==> src/rtl/mac_operand_feeder_if.sv <==
// Handshake bundle between the MAC operand feeder and its neighbours.
// Upstream operands/commands in; MAC drive and result status out.
interface mac_operand_feeder_if #(
  parameter int DW   = 16,
  parameter int LENW = 8
);
  logic            in_valid;
  logic            in_ready;
  logic [DW-1:0]   in_a;
  logic [DW-1:0]   in_b;
  logic            start;
  logic [LENW-1:0] vec_len;
  logic [DW-1:0]   a_out;
  logic [DW-1:0]   b_out;
  logic            mac_clr;
  logic            busy;
  logic            res_valid;
  logic            res_ack;
  logic [15:0]     bubble_cnt;

  modport master (
    output in_valid, in_a, in_b, start, vec_len, res_ack,
    input  in_ready, a_out, b_out, mac_clr, busy, res_valid,
    input  bubble_cnt
  );

  modport slave (
    input  in_valid, in_a, in_b, start, vec_len, res_ack,
    output in_ready, a_out, b_out, mac_clr, busy, res_valid,
    output bubble_cnt
  );
endinterface

==> src/rtl/mac_operand_feeder.sv <==
// Operand FIFO + dot-product sequencer feeding the 16x16 MAC.
// Define MAC_FEED_STATS_EN to build the bubble_cnt statistics counter.
module mac_operand_feeder #(
  parameter int DW      = 16,
  parameter int DEPTH   = 8,
  parameter int LENW    = 8,
  parameter int MAC_LAT = 1
) (
  input logic clk,
  input logic reset,
  mac_operand_feeder_if.slave bus
);
  localparam int AW  = $clog2(DEPTH);
  localparam int DCW = (MAC_LAT > 1) ? $clog2(MAC_LAT) : 1;

  typedef enum logic [2:0] {
    IDLE, CLEAR, RUN, DRAIN, HOLD
  } state_t;

  state_t state, state_n;

  logic [2*DW-1:0] mem [DEPTH];
  logic [AW-1:0]   wptr, rptr;
  logic [AW:0]     fcnt;
  logic            full, empty, push, pop;

  logic [LENW-1:0] len_r, cnt;
  logic [DCW-1:0]  dcnt;
  logic            go, ack, last_pop, drain_done;

  logic [DW-1:0]   a_d, b_d;
  logic            clr_d, rv_d;

  assign full       = (fcnt == (AW+1)'(DEPTH));
  assign empty      = (fcnt == '0);
  assign push       = bus.in_valid && !full;
  assign pop        = (state == RUN) && !empty;
  assign go         = (state == IDLE) && bus.start;
  assign ack        = (state == HOLD) && bus.res_valid && bus.res_ack;
  assign last_pop   = pop && ((cnt + LENW'(1)) == len_r);
  assign drain_done = (dcnt == DCW'(MAC_LAT - 1));

  assign bus.in_ready = !full;
  assign bus.busy     = (state != IDLE);

  // Operand storage; validity is tracked by fcnt so no reset needed
  always_ff @(posedge clk) begin
    if (push) mem[wptr] <= {bus.in_a, bus.in_b};
  end

  // FIFO pointers and occupancy, wrapping modulo DEPTH
  always_ff @(posedge clk or posedge reset) begin
    if (reset) begin
      wptr <= '0;
      rptr <= '0;
      fcnt <= '0;
    end else begin
      if (push) wptr <= wptr + AW'(1);
      if (pop)  rptr <= rptr + AW'(1);
      unique case ({push, pop})
        2'b10:   fcnt <= fcnt + (AW+1)'(1);
        2'b01:   fcnt <= fcnt - (AW+1)'(1);
        default: ;
      endcase
    end
  end

  // Sequencer state register
  always_ff @(posedge clk or posedge reset) begin
    if (reset) state <= IDLE;
    else       state <= state_n;
  end

  // Sequencer next-state decode
  always_comb begin
    state_n = state;
    unique case (state)
      IDLE:    if (go) state_n = CLEAR;
      CLEAR:   state_n = (len_r != '0) ? RUN : DRAIN;
      RUN:     if (last_pop) state_n = DRAIN;
      DRAIN:   if (drain_done) state_n = HOLD;
      HOLD:    if (ack) state_n = IDLE;
      default: state_n = IDLE;
    endcase
  end

  // Next values of the registered MAC drive and result flag
  always_comb begin
    a_d   = '0;
    b_d   = '0;
    clr_d = 1'b0;
    rv_d  = 1'b0;
    unique case (state)
      IDLE, CLEAR: clr_d = 1'b1;
      RUN:         if (pop) {a_d, b_d} = mem[rptr];
      HOLD: begin
        clr_d = ack;
        rv_d  = !ack;
      end
      default: ;
    endcase
  end

  // MAC drive registers; bubbles are zero so the MAC adds nothing
  always_ff @(posedge clk or posedge reset) begin
    if (reset) begin
      bus.a_out     <= '0;
      bus.b_out     <= '0;
      bus.mac_clr   <= 1'b1;
      bus.res_valid <= 1'b0;
    end else begin
      bus.a_out     <= a_d;
      bus.b_out     <= b_d;
      bus.mac_clr   <= clr_d;
      bus.res_valid <= rv_d;
    end
  end

  // Vector length latch, pair count and drain timer
  always_ff @(posedge clk or posedge reset) begin
    if (reset) begin
      len_r <= '0;
      cnt   <= '0;
      dcnt  <= '0;
    end else begin
      if (go) begin
        len_r <= bus.vec_len;
        cnt   <= '0;
      end else if (pop) begin
        cnt <= cnt + LENW'(1);
      end
      dcnt <= (state == DRAIN) ? dcnt + DCW'(1) : '0;
    end
  end

`ifdef MAC_FEED_STATS_EN
  logic [15:0] bub;

  // Saturating count of empty-FIFO RUN cycles, cleared by start
  always_ff @(posedge clk or posedge reset) begin
    if (reset) begin
      bub <= '0;
    end else if (go) begin
      bub <= '0;
    end else if (pop == 1'b0 && state == RUN && bub != 16'hFFFF) begin
      bub <= bub + 16'd1;
    end
  end

  assign bus.bubble_cnt = bub;
`else
  assign bus.bubble_cnt = '0;
`endif
endmodule
==> src/flat_wrapper.sv <==
// flat-port wrapper written by rule: the top's interface ports become plain ports
module mac_operand_feeder_flat 
#(
  parameter int DW      = 16,
  parameter int DEPTH   = 8,
  parameter int LENW    = 8,
  parameter int MAC_LAT = 1
)
  (clk, reset, bus_in_valid, bus_in_a, bus_in_b, bus_start, bus_vec_len, bus_res_ack, bus_in_ready, bus_a_out, bus_b_out, bus_mac_clr, bus_busy, bus_res_valid, bus_bubble_cnt);
  mac_operand_feeder_if #(.DW(DW), .LENW(LENW)) bus_i ();
  input logic clk;
  input logic reset;
  input wire logic [$bits(bus_i.in_valid)-1:0] bus_in_valid;
  input wire logic [$bits(bus_i.in_a)-1:0] bus_in_a;
  input wire logic [$bits(bus_i.in_b)-1:0] bus_in_b;
  input wire logic [$bits(bus_i.start)-1:0] bus_start;
  input wire logic [$bits(bus_i.vec_len)-1:0] bus_vec_len;
  input wire logic [$bits(bus_i.res_ack)-1:0] bus_res_ack;
  output wire logic [$bits(bus_i.in_ready)-1:0] bus_in_ready;
  output wire logic [$bits(bus_i.a_out)-1:0] bus_a_out;
  output wire logic [$bits(bus_i.b_out)-1:0] bus_b_out;
  output wire logic [$bits(bus_i.mac_clr)-1:0] bus_mac_clr;
  output wire logic [$bits(bus_i.busy)-1:0] bus_busy;
  output wire logic [$bits(bus_i.res_valid)-1:0] bus_res_valid;
  output wire logic [$bits(bus_i.bubble_cnt)-1:0] bus_bubble_cnt;
  assign bus_i.in_valid = bus_in_valid;
  assign bus_i.in_a = bus_in_a;
  assign bus_i.in_b = bus_in_b;
  assign bus_i.start = bus_start;
  assign bus_i.vec_len = bus_vec_len;
  assign bus_i.res_ack = bus_res_ack;
  assign bus_in_ready = bus_i.in_ready;
  assign bus_a_out = bus_i.a_out;
  assign bus_b_out = bus_i.b_out;
  assign bus_mac_clr = bus_i.mac_clr;
  assign bus_busy = bus_i.busy;
  assign bus_res_valid = bus_i.res_valid;
  assign bus_bubble_cnt = bus_i.bubble_cnt;
  mac_operand_feeder #(.DW(DW), .DEPTH(DEPTH), .LENW(LENW), .MAC_LAT(MAC_LAT)) u_core (.clk(clk), .reset(reset), .bus(bus_i));
endmodule
==> config.mk <==
export PLATFORM = asap7
export DESIGN_NAME = mac_operand_feeder_flat
export DESIGN_NICKNAME = d
export VERILOG_FILES = /design/src/rtl/mac_operand_feeder_if.sv /design/src/rtl/mac_operand_feeder.sv /design/src/flat_wrapper.sv
export SDC_FILE = /design/constraint.sdc
export NUM_CORES = 1
export LEC_CHECK = 0
export ABC_AREA = 1
export BUFFER_PORTS_ARGS = -buffer_cell BUFx4_ASAP7_75t_R
export CAP_MARGIN = 10
export CORE_ASPECT_RATIO = 1.1
export CORE_MARGIN = 1
export CORE_UTILIZATION = 55
export CORNER = TC
export CTS_BUF_LIST = BUFx4_ASAP7_75t_R
export CTS_CLUSTER_DIAMETER = 10
export DETAILED_ROUTE_END_ITERATION = 6
export PLACE_DENSITY = 0.74
export SLEW_MARGIN = 25
export SYNTH_ARGS = -nofsm -noshare
export SYNTH_HDL_FRONTEND = slang
export SYNTH_SLANG_ARGS = --single-unit
==> constraint.sdc <==
# times in ps, capacitances in fF
create_clock -name clk -period 310 [get_ports clk]
set_clock_uncertainty 10 [all_clocks]
set_input_delay 31 -clock clk [delete_from_list [all_inputs] [get_ports clk]]
set_output_delay 31 -clock clk [all_outputs]
set_load 5 [all_outputs]
==> results of run 1 <==
[state kept, by name (all words and copies together), names as in the netlist]
name / count
u_core.fcnt: 4
u_core.rptr: 3
u_core.cnt: 8
u_core.wptr: 3
u_core.bus.mac_clr: 1
u_core.len_r: 8
u_core.mem: 256
u_core.bus.b_out: 16
u_core.bus.a_out: 16
u_core.dcnt: 1
u_core.bus.res_valid: 1
u_core.state: 3
[per-stage QoR]
step	instance area (um^2)	setup slack (ps)
6_report	245.2	-7.299
3_3_place_gp	223.0	18.85
2_1_floorplan	218.4	1.039
5_1_grt	245.2	-9.306
3_5_place_dp	223.0	14.15
4_1_cts	244.1	0.08676
[power by group]
| part | internal [W] | switching (W) | total, W |
|---|---|---|---|
| clock network | 0.000506 | 0.000436 | 0.000943 |
| logic | 0.00174 | 0.00154 | 0.00328 |
| registers | 0.00225 | 0.000421 | 0.00267 |
[layer usage]
| layer | share of wire | global-route usage | up-vias |
|---|---|---|---|
| M1 | - | - | 5665 |
| M2 | 0.38 | 0.2493 | 7969 |
| M3 | 0.49 | 0.2268 | 751 |
| M4 | 0.10 | 0.02404 | 118 |
| M5 | 0.027 | 0.02608 | 0 |
| M6 | 0 | 0 | 0 |
| M7 | 0 | 0 | - |
[cell usage after synthesis]
cell type,n
DFFASRHQNx1,64
BUFx3,25
AND2x4,1
NOR2x2,2
OR3x1,34
INVx1,72
AND3x1,11
AND5x1,1
TIELOx1,1
BUFx6f,9
BUFx4f,1
AND3x2,5
AND4x1,1
BUFx12f,22
AOI21x1,74
XNOR2x2,1
OR2x2,1
AND2x2,5
OA21x2,65
TIEHIx1,1
AOI22x1,1
XOR2x2,19
AO21x2,112
NOR3x1,5
OA211x2,33
AO21x1,284
BUFx2,69
NAND3x1,6
NOR2x1,212
AO22x1,5
OAI21x1,13
AO32x1,4
DFFHQNx1,256
BUFx5,1
AND3x4,2
NAND2x1,113
NAND2x2,5
[kinds of logic (layout without fill, tap and decap cells)]
family / Yosys count / in the layout / synth area share
compound gates: 591 / 591 / 0.2705
other cells: 2 / 80 / 0.0004068
buf+inv: 199 / 458 / 0.08225
xor+xnor: 20 / 20 / 0.01492
flops: 320 / 320 / 0.4600
simple gates: 404 / 404 / 0.1719
[worst max-delay path, stage by stage (launching register included)]
cell	delay, ps
DFFASRHQNx1	65
AND3x4	37
NAND2x2	16
AND3x4	34
AND2x4	26
NAND2x2	12
BUFx10	30
NAND2x1	23
OA21x2	24
[placed cells by master, fill, tap and decap left out, types with 2 or more instances in the layout]
cell and n:
INVx2 10, DFFASRHQNx1 64, OA21x2 65, BUFx2 153, AND2x2 5, BUFx12f 3, AND3x4 5, OAI21x1 13
BUFx4 168, NOR2x1 212, DFFHQNx1 256, XOR2x2 19, BUFx3 29, OR3x1 34, BUFx6f 14, AOI21x1 74
BUFx10 8, AO21x1 284, INVx1 68, OA211x2 33, AND3x2 5, AO22x1 5, TIEHIx1 64, AO32x1 4
BUFx4f 2, TIELOx1 16, NAND3x1 6, NAND2x1 113, AND3x1 8, AO21x2 112, NOR3x1 5, NAND2x2 5
NOR2x2 2
[worst max-delay path by stage]
stage	startpoint	end	slack (ps)	cells past startpoint
after floorplan	u_core.fcnt[1]	u_core.mem[3][23]	1	8
after global placement	u_core.fcnt[2]	u_core.mem[3][23]	19	8
after detailed placement	u_core.fcnt[2]	u_core.mem[3][21]	14	8
after CTS	u_core.state[0]	bus_busy	0.09	4
after global routing	u_core.fcnt[0]	u_core.mem[7][22]	-9	8
final	u_core.fcnt[0]	u_core.mem[7][23]	-7	8
[cell type report]
| type | count | area (um^2) |
|---|---|---|
| clock buffers | 88 | 8.981 |
| flip-flops and latches | 320 | 98.91 |
| inverters | 72 | 3.237 |
| clock inverters | 8 | 0.4811 |
| well taps | 152 | 4.432 |
| multi-input cells | 1015 | 98.69 |
| repair buffers | 290 | 26.99 |
| fillers | 2003 | 140.4 |
| tie cells | 80 | 3.499 |
[what timing repair did]
action,CTS,global route
setup endpoints to repair,1,26
hold buffers,153,0
setup buffers,4,2
resized for setup,2,15
endpoints found under the hold margin,337,0
pin swaps,0,2
gates cloned,0,2
==> reports/metrics.csv, run 1 <==
metric,value,unit
status,"complete, but fails checks",
failing checks,negative setup slack,
Area growth syn-to-layout,14.04,%
register bit total from synthesis,320,
share of the synthesized area in the top cell type,0.3472,
"Avg Cell Area, Syn",0.1400,um^2
synthesized instance count,1536,
drt wl/cell,2.107,um
Root Buffer,BUFx4,
wire length on M3,2109,um
crit end category,flip-flop,
Routed WL,4266,um
minimum clock period,317.3,ps
CP required,387,ps
"Cell Count, Final, Fillers Out",2025,
starting density of the core,0.5576,
R2R depth,8,
GP Congestion,0.5491,
drt first-iter violations,253,
Fin Hold WS,8.703,ps
max-capacitance violation count,0,
Worst slew margin,0.5984,
via count,14503,
H-Tree Level Count,2,
Hold Path Origin,bus_in_a[3],
Final period util,1.024,
TNS Setup,-52.82,ps
# port buffers,80,
number of setup violations in the final report,12,
most area-hungry cell type in the Yosys netlist,DFFHQNx1,
fraction of layout cells with a size suffix above 1,0.3438,
Min-Delay Path Class,input port to flip-flop,
Skew-Pair Late Insertion Delay,104,ps
number of CTS-inserted buffers,54,
M2 WL,1615,um
power after layout,0.006891,W
pwr dens,28100,mW/mm^2
Synth cell types,37,
Hold Crit Endpoint,u_core.mem[3][19],
Initial DRT Pass Iterations,4,
max-slew violations,0,
Core Area,385.6,um^2
placed insts,1768,
Vias/cell,7.162,
reg-to-reg endpoint,u_core.mem[7][23],
start of the worst register-to-register path,u_core.fcnt[0],
R2R Setup Slk,-7,ps
Area contributors post-synth,"DFFHQNx1 (35%), AO21x1 (12%), DFFASRHQNx1 (11%)",
"Hold Vio Cnt, Final",0,
CTS tree,done,
full die area,474.1,um^2
Clock Sinks,320,
synthesized area,215.0,um^2
WS Path Type,flip-flop to flip-flop,
Worst VDD drop,9.779,mV
Post-DP HPWL,2395,um
Die W,20.85,um
post-layout util,0.6359,
leakage,193.3,nW
Nets,1878,
CP arrival,394,ps
DRC viols,0,
Synth Warn #,1,
row count,76,
M4 wire len,427,um
Hold Crit Depth,5,
fmax,3152,MHz
RSZ-0062 raised after global routing,true,
"CTS clk-pin slew, worst paths",18,ps
die extent in y,22.74,um
largest net degree at the start of global routing,129,
crit path launch type,flip-flop,
Post-DRT Antenna Nets,0,
Max clock buf depth,3,
vias in the first global route,13558,
Tot GR Track Use,0.1080,
"Seq/Total Area, Yosys",0.4600,
# IOs,97,
Congestion Overflow GR,0,
measured slew at the worst slew-check pin,128.5,ps
final worst slack,-7.299,ps
first-pass GRT wire length,6717,um
crit-path max FO,32,
diodes inserted,0,
Note: power is estimated with default switching activity, not from simulation.
==> inputs of run 2 (changes only) <==
--- a/config.mk
+++ b/config.mk
@@ -8,8 +8,6 @@
 export ABC_AREA = 1
 export BUFFER_PORTS_ARGS = -buffer_cell BUFx4_ASAP7_75t_R
 export CAP_MARGIN = 10
-export CORE_ASPECT_RATIO = 1.1
-export CORE_MARGIN = 1
 export CORE_UTILIZATION = 55
 export CORNER = TC
 export CTS_BUF_LIST = BUFx4_ASAP7_75t_R
==> run 2 against run 1 <==
Net effect: the run now ends clean; final cell count down 0.69%; worst setup slack better by 12 ps; maximum frequency up 4.0%; wire length up 0.12%; non-clock buffer count down 5; first-iteration DRC count up 25%; clock power up 0.7%; clock-buffer cell count up 2; design area down 0.48%; sequential power about the same; sequential cell count unchanged; combinational power about the same; largest cell class unchanged.
==> reports/metrics.csv, run 2 (same netlist as run 1, synthesis figures left out) <==
metric,value,unit
status,"finished, final reports clean",
M4 wire len,435,um
# port buffers,80,
start of the worst register-to-register path,u_core.fcnt[2],
crit path launch type,flip-flop,
first-pass GRT wire length,6712,um
Tot GR Track Use,0.1071,
H-Tree Level Count,2,
Root Buffer,BUFx4,
buffers plus inverters on the worst setup path,1,
fill count,1984,
DRC viols,0,
CP required,394,ps
pwr dens,28180,mW/mm^2
Worst Setup EP,u_core.mem[2][28],
RSZ-0062 raised after global routing,true,
number of CTS-inserted buffers,55,
Area growth syn-to-layout,13.50,%
measured slew at the worst slew-check pin,109.0,ps
delay of the slowest critical-path stage,67,ps
wire length on M3,2022,um
Clock Sinks,320,
Congestion Overflow GR,0,
drt first-iter violations,315,
crit-path max FO,26,
GR M4 Demand/Resource,0.02551,
Worst slew margin,0.6594,
CTS tree,done,
fmax,3276,MHz
max-capacitance violation count,0,
Post-DRT Antenna Nets,0,
Worst path top cell family by delay,simple AND/OR/NAND/NOR gates,
full die area,474.0,um^2
GRT M2 Usage,0.2642,
reg-to-reg endpoint,u_core.mem[2][28],
R2R depth,7,
vias in the first global route,13332,
Post-DP HPWL,2491,um
Nets,1874,
area taken by multi-input logic gates,98.47,um^2
Routed WL,4271,um
Max clock buf depth,3,
# IOs,97,
M2 WL,1696,um
minimum clock period,305.2,ps
Largest regs,"u_core.mem (256), u_core.bus.a_out (16), u_core.bus.b_out (16)",
diodes inserted,0,
drt wl/cell,2.124,um
max-slew violations,0,
"most common cell after layout, fill and taps aside",AO21x1,
number of setup violations in the final report,0,
GRT M3 Usage,0.2105,
Skew-Pair Late Insertion Delay,102,ps
"CTS clk-pin slew, worst paths",19,ps
CP Cell Sequence,AND3x4 > NAND2x2 > AND3x2 > AND3x2 > BUFx6f > NOR2x1 > AO21x2,
Fin Hold WS,9.573,ps
largest net degree at the start of global routing,129,
Vias/cell,7.223,
Min-Delay Path Class,input port to flip-flop,
dpl ws,2.949,ps
Final period util,0.9846,
busiest metal layer after global routing,M2,
Die W,21.77,um
power after layout,0.006877,W
slowest cell on the critical path,DFFASRHQNx1,
post-layout util,0.6369,
Top reg by flops,u_core.mem,
Sequential cell area,98.91,um^2
Initial DRT Pass Iterations,3,
fraction of layout cells with a size suffix above 1,0.3412,
Core Area,383.2,um^2
via count,14526,
max reg flops,256,
crit end category,flip-flop,
die extent in y,21.77,um
final worst slack,4.765,ps
"Hold Vio Cnt, Final",0,
crit path launch,u_core.fcnt[2],
R2R Setup Slk,5,ps
CP arrival,389,ps
row count,72,
Worst VDD drop,11.06,mV
starting density of the core,0.5612,
"most used cell, CP",AND3x2,
TNS Setup,0,ps
leakage,191.9,nW
WS Path Type,flip-flop to flip-flop,
most frequent cells in the layout,"AO21x1 (284), DFFHQNx1 (256), NOR2x1 (212)",
critical path depth,7,
GP Congestion,0.5685,
## run 2: per-layer routing
metal / vias to the layer above / share of wire
M4: 123 / 0.10
M6: 0 / 0
M7: - / 0
M1: 5655 / -
M5: 0 / 0.027
M3: 855 / 0.47
M2: 7893 / 0.40
## run 2: worst min-delay path, stage by stage
cell    delay (ps)
BUFx2           15
BUFx2           17
BUFx4           24
BUFx2           26
AO21x1          24
## run 2: cell type report
cell class / instances / area share
Sequential cell: 320 / 0.4053
Multi-Input combinational cell: 1015 / 0.4035
Timing Repair Buffer: 285 / 0.1075
Clock buffer: 90 / 0.03764
Tap cell: 144 / 0.01721
Tie cell: 80 / 0.01434
Inverter: 72 / 0.01326
Clock inverter: 5 / 0.001314
## run 2: metrics by stage
step           std cells  area [um^2]
6_report            2011        244.1
5_1_grt             2011        244.1
4_1_cts             2004        243.2
3_5_place_dp        1761        222.7
3_3_place_gp        1761        222.7
2_1_floorplan       1614        218.4
## run 2: how the worst min path moves through the flow
stage | from | end | cells after the start
3_5_place_dp | bus_vec_len[1] | u_core.len_r[1] | 2
3_3_place_gp | bus_vec_len[3] | u_core.len_r[3] | 2
4_1_cts | bus_start | u_core.state[1] | 6
5_1_grt | bus_in_a[13] | u_core.mem[1][29] | 5
2_1_floorplan | bus_vec_len[0] | u_core.len_r[0] | 1
6_report | bus_in_a[13] | u_core.mem[1][29] | 5
## run 2: timing repair
action | 4_1_cts | 5_1_grt
resized for setup | 3 | 8
setup endpoints to repair | 5 | 34
setup buffers | 3 | 6
hold buffers | 145 | 0
pin swaps | 1 | 3
cloned | 0 | 1
endpoints found under the hold margin | 291 | 0
## run 2: power breakdown
group / switching (W) / total (W) / leakage (nW) / internal (W)
registers: 0.000421 / 0.00267 / 68.9 / 0.00225
clock network: 0.000434 / 0.000950 / 11.1 / 0.000515
logic: 0.00154 / 0.00326 / 112 / 0.00172
==> inputs of run 3 (changes only) <==
--- a/config.mk
+++ b/config.mk
@@ -8,13 +8,14 @@
 export ABC_AREA = 1
 export BUFFER_PORTS_ARGS = -buffer_cell BUFx4_ASAP7_75t_R
 export CAP_MARGIN = 10
+export CORE_MARGIN = 1.2
 export CORE_UTILIZATION = 55
 export CORNER = TC
 export CTS_BUF_LIST = BUFx4_ASAP7_75t_R
 export CTS_CLUSTER_DIAMETER = 10
 export DETAILED_ROUTE_END_ITERATION = 6
 export PLACE_DENSITY = 0.74
-export SLEW_MARGIN = 25
+export SLEW_MARGIN = 0
 export SYNTH_ARGS = -nofsm -noshare
 export SYNTH_HDL_FRONTEND = slang
 export SYNTH_SLANG_ARGS = --single-unit
==> run 3 against run 2 <==
Net effect: worst hold slack worse by 0.30 ps; worst setup slack worse by 4.1 ps; first-iteration DRC count down 30%; global-route usage down 0.17 points; final cell count up 0.75%; combinational power about the same; sequential power about the same; via count up 0.28%; design area up 0.51%; clock-buffer cell count down 6; wire length up 1.5%; largest power group unchanged.
==> reports/metrics.csv, run 3 (same netlist as run 1, synthesis figures left out) <==
metric,value,unit
Root Buffer,BUFx4,
crit end category,flip-flop,
dpl ws,10.01,ps
leakage,193.5,nW
final worst slack,0.6710,ps
GP Congestion,0.5536,
Net Sw Frac,0.3499,
first-pass GRT wire length,6818,um
Post-DP HPWL,2563,um
combinational share of power,0.477,
Reg power frac,0.389,
Tot GR Track Use,0.1054,
Top reg by flops,u_core.mem,
Final period util,0.9978,
drt first-iter violations,221,
Routed WL,4337,um
Min-Delay Path Class,input port to flip-flop,
Area growth syn-to-layout,14.08,%
"Hold Vio Cnt, Final",0,
number of CTS-inserted buffers,54,
CTS tree,done,
status,"finished, final reports clean",
crit-path max FO,24,
max-slew violations,0,
# port buffers,80,
"most common cell after layout, fill and taps aside",AO21x1,
Net Sw Power,0.002411,W
fmax,3233,MHz
diodes inserted,0,
DP Area,223.3,um^2
"CTS clk-pin slew, worst paths",18,ps
RSZ-0062 raised after global routing,true,
Die W,22.17,um
pwr dens,28090,mW/mm^2
number of setup violations in the final report,0,
via count,14567,
Largest regs,"u_core.mem (256), u_core.bus.a_out (16), u_core.bus.b_out (16)",
max reg flops,256,
Vias/cell,7.190,
Core Area,383.2,um^2
Worst VDD drop,13.87,mV
R2R depth,8,
Int Pwr,0.004480,W
WS Path Type,flip-flop to flip-flop,
DRC viols,0,
power after layout,0.006892,W
R2R Setup Slk,0.7,ps
CP arrival,386,ps
Clock Sinks,320,
"Cell Count, Final, Fillers Out",2026,
row count,72,
starting density of the core,0.5612,
# IOs,97,
fraction of layout cells with a size suffix above 1,0.3459,
largest net degree at the start of global routing,129,
Nets,1889,
Skew-Pair Late Insertion Delay,102,ps
Initial DRT Pass Iterations,4,
full die area,491.6,um^2
fin area,245.3,um^2
Max clock buf depth,3,
measured slew at the worst slew-check pin,114.3,ps
die extent in y,22.17,um
most frequent cells in the layout,"AO21x1 (284), DFFHQNx1 (256), NOR2x1 (212)",
Hold Crit Depth,5,
post-layout util,0.6402,
vias in the first global route,13635,
Post-DRT Antenna Nets,0,
placed insts,1767,
max-capacitance violation count,0,
CP required,387,ps
minimum clock period,309.3,ps
Clk pwr share,0.134,
Congestion Overflow GR,0,
Worst slew margin,0.6429,
crit path launch type,flip-flop,
H-Tree Level Count,2,
drt wl/cell,2.141,um
==> run 3: cell types whose count changed in the layout (fill, tap and decap cells not counted), moves of 2 or more <==
cell / delta
BUFx2: +9
BUFx3: +6
BUFx4: -6
INVx2: +5
AND3x2: -2
AND3x4: +2
==> run 3: final timing paths <==
path | start | end
worst min register to register | u_core.mem[7][21] | u_core.mem[7][21]
max in group asynchronous | reset | u_core.bus.b_out[15]
worst max register to register | u_core.fcnt[0] | u_core.mem[3][21]
worst min-delay path | bus_in_a[15] | u_core.mem[6][31]
min in group asynchronous | reset | u_core.bus.mac_clr
worst max-delay path | u_core.fcnt[0] | u_core.mem[3][21]
==> run 3: area by class of cell <==
cell class | count | area (um^2)
Fill cell | 1972 | 137.9
Sequential cell | 320 | 98.91
Multi-Input combinational cell | 1015 | 98.68
Timing Repair Buffer | 301 | 27.64
Clock buffer | 84 | 8.573
Tap cell | 144 | 4.199
Tie cell | 80 | 3.499
Inverter | 72 | 3.222
Clock inverter | 10 | 0.5832
==> run 3: timing repair <==
| item | CTS | global route |
|---|---|---|
| gates resized for setup | 2 | 11 |
| cloned | 0 | 1 |
| hold buffers | 153 | 1 |
| hold endpoints to repair | 295 | 1 |
| setup buffers | 2 | 8 |
| setup endpoints to repair | 1 | 40 |
| pin swaps | 0 | 3 |
==> run 3: per-layer routing <==
metal / global-route usage / vias up / wire [um]
M5: 0.02800 / 0 / 143
M7: 0 / - / 0
M4: 0.02294 / 151 / 436
M1: - / 5685 / -
M3: 0.2077 / 808 / 2055
M6: 0 / 0 / 0
M2: 0.2566 / 7923 / 1701
==> run 3: power groups by stage <==
stage / Clock, W / Combinational [W] / Sequential, W
6_report: 0.000925 / 0.00329 / 0.00268
3_3_place_gp: 0 / 0.00313 / 0.00272
2_1_floorplan: 0 / 0.00286 / 0.00267
3_5_place_dp: 0 / 0.00315 / 0.00272
4_1_cts: 0.000931 / 0.00325 / 0.00268
5_1_grt: 0.000979 / 0.00344 / 0.00271
==> run 3: critical path: stages, from the launching register on <==
cell and delay, ps:
DFFASRHQNx1 65, AND3x4 38, NAND2x2 15, AND3x4 32, AND2x4 25, NAND2x2 19, BUFx10 37, NAND2x1 18
OA21x2 23
==> run 3: through the flow <==
stage | hold WS, ps | TNS, ps
floorplan | 28.90 | 0
global placement | 54.28 | 0
detailed placement | 53.33 | 0
CTS | 2.320 | 0
global route | 0.7662 | -32.65
finish | 9.278 | 0
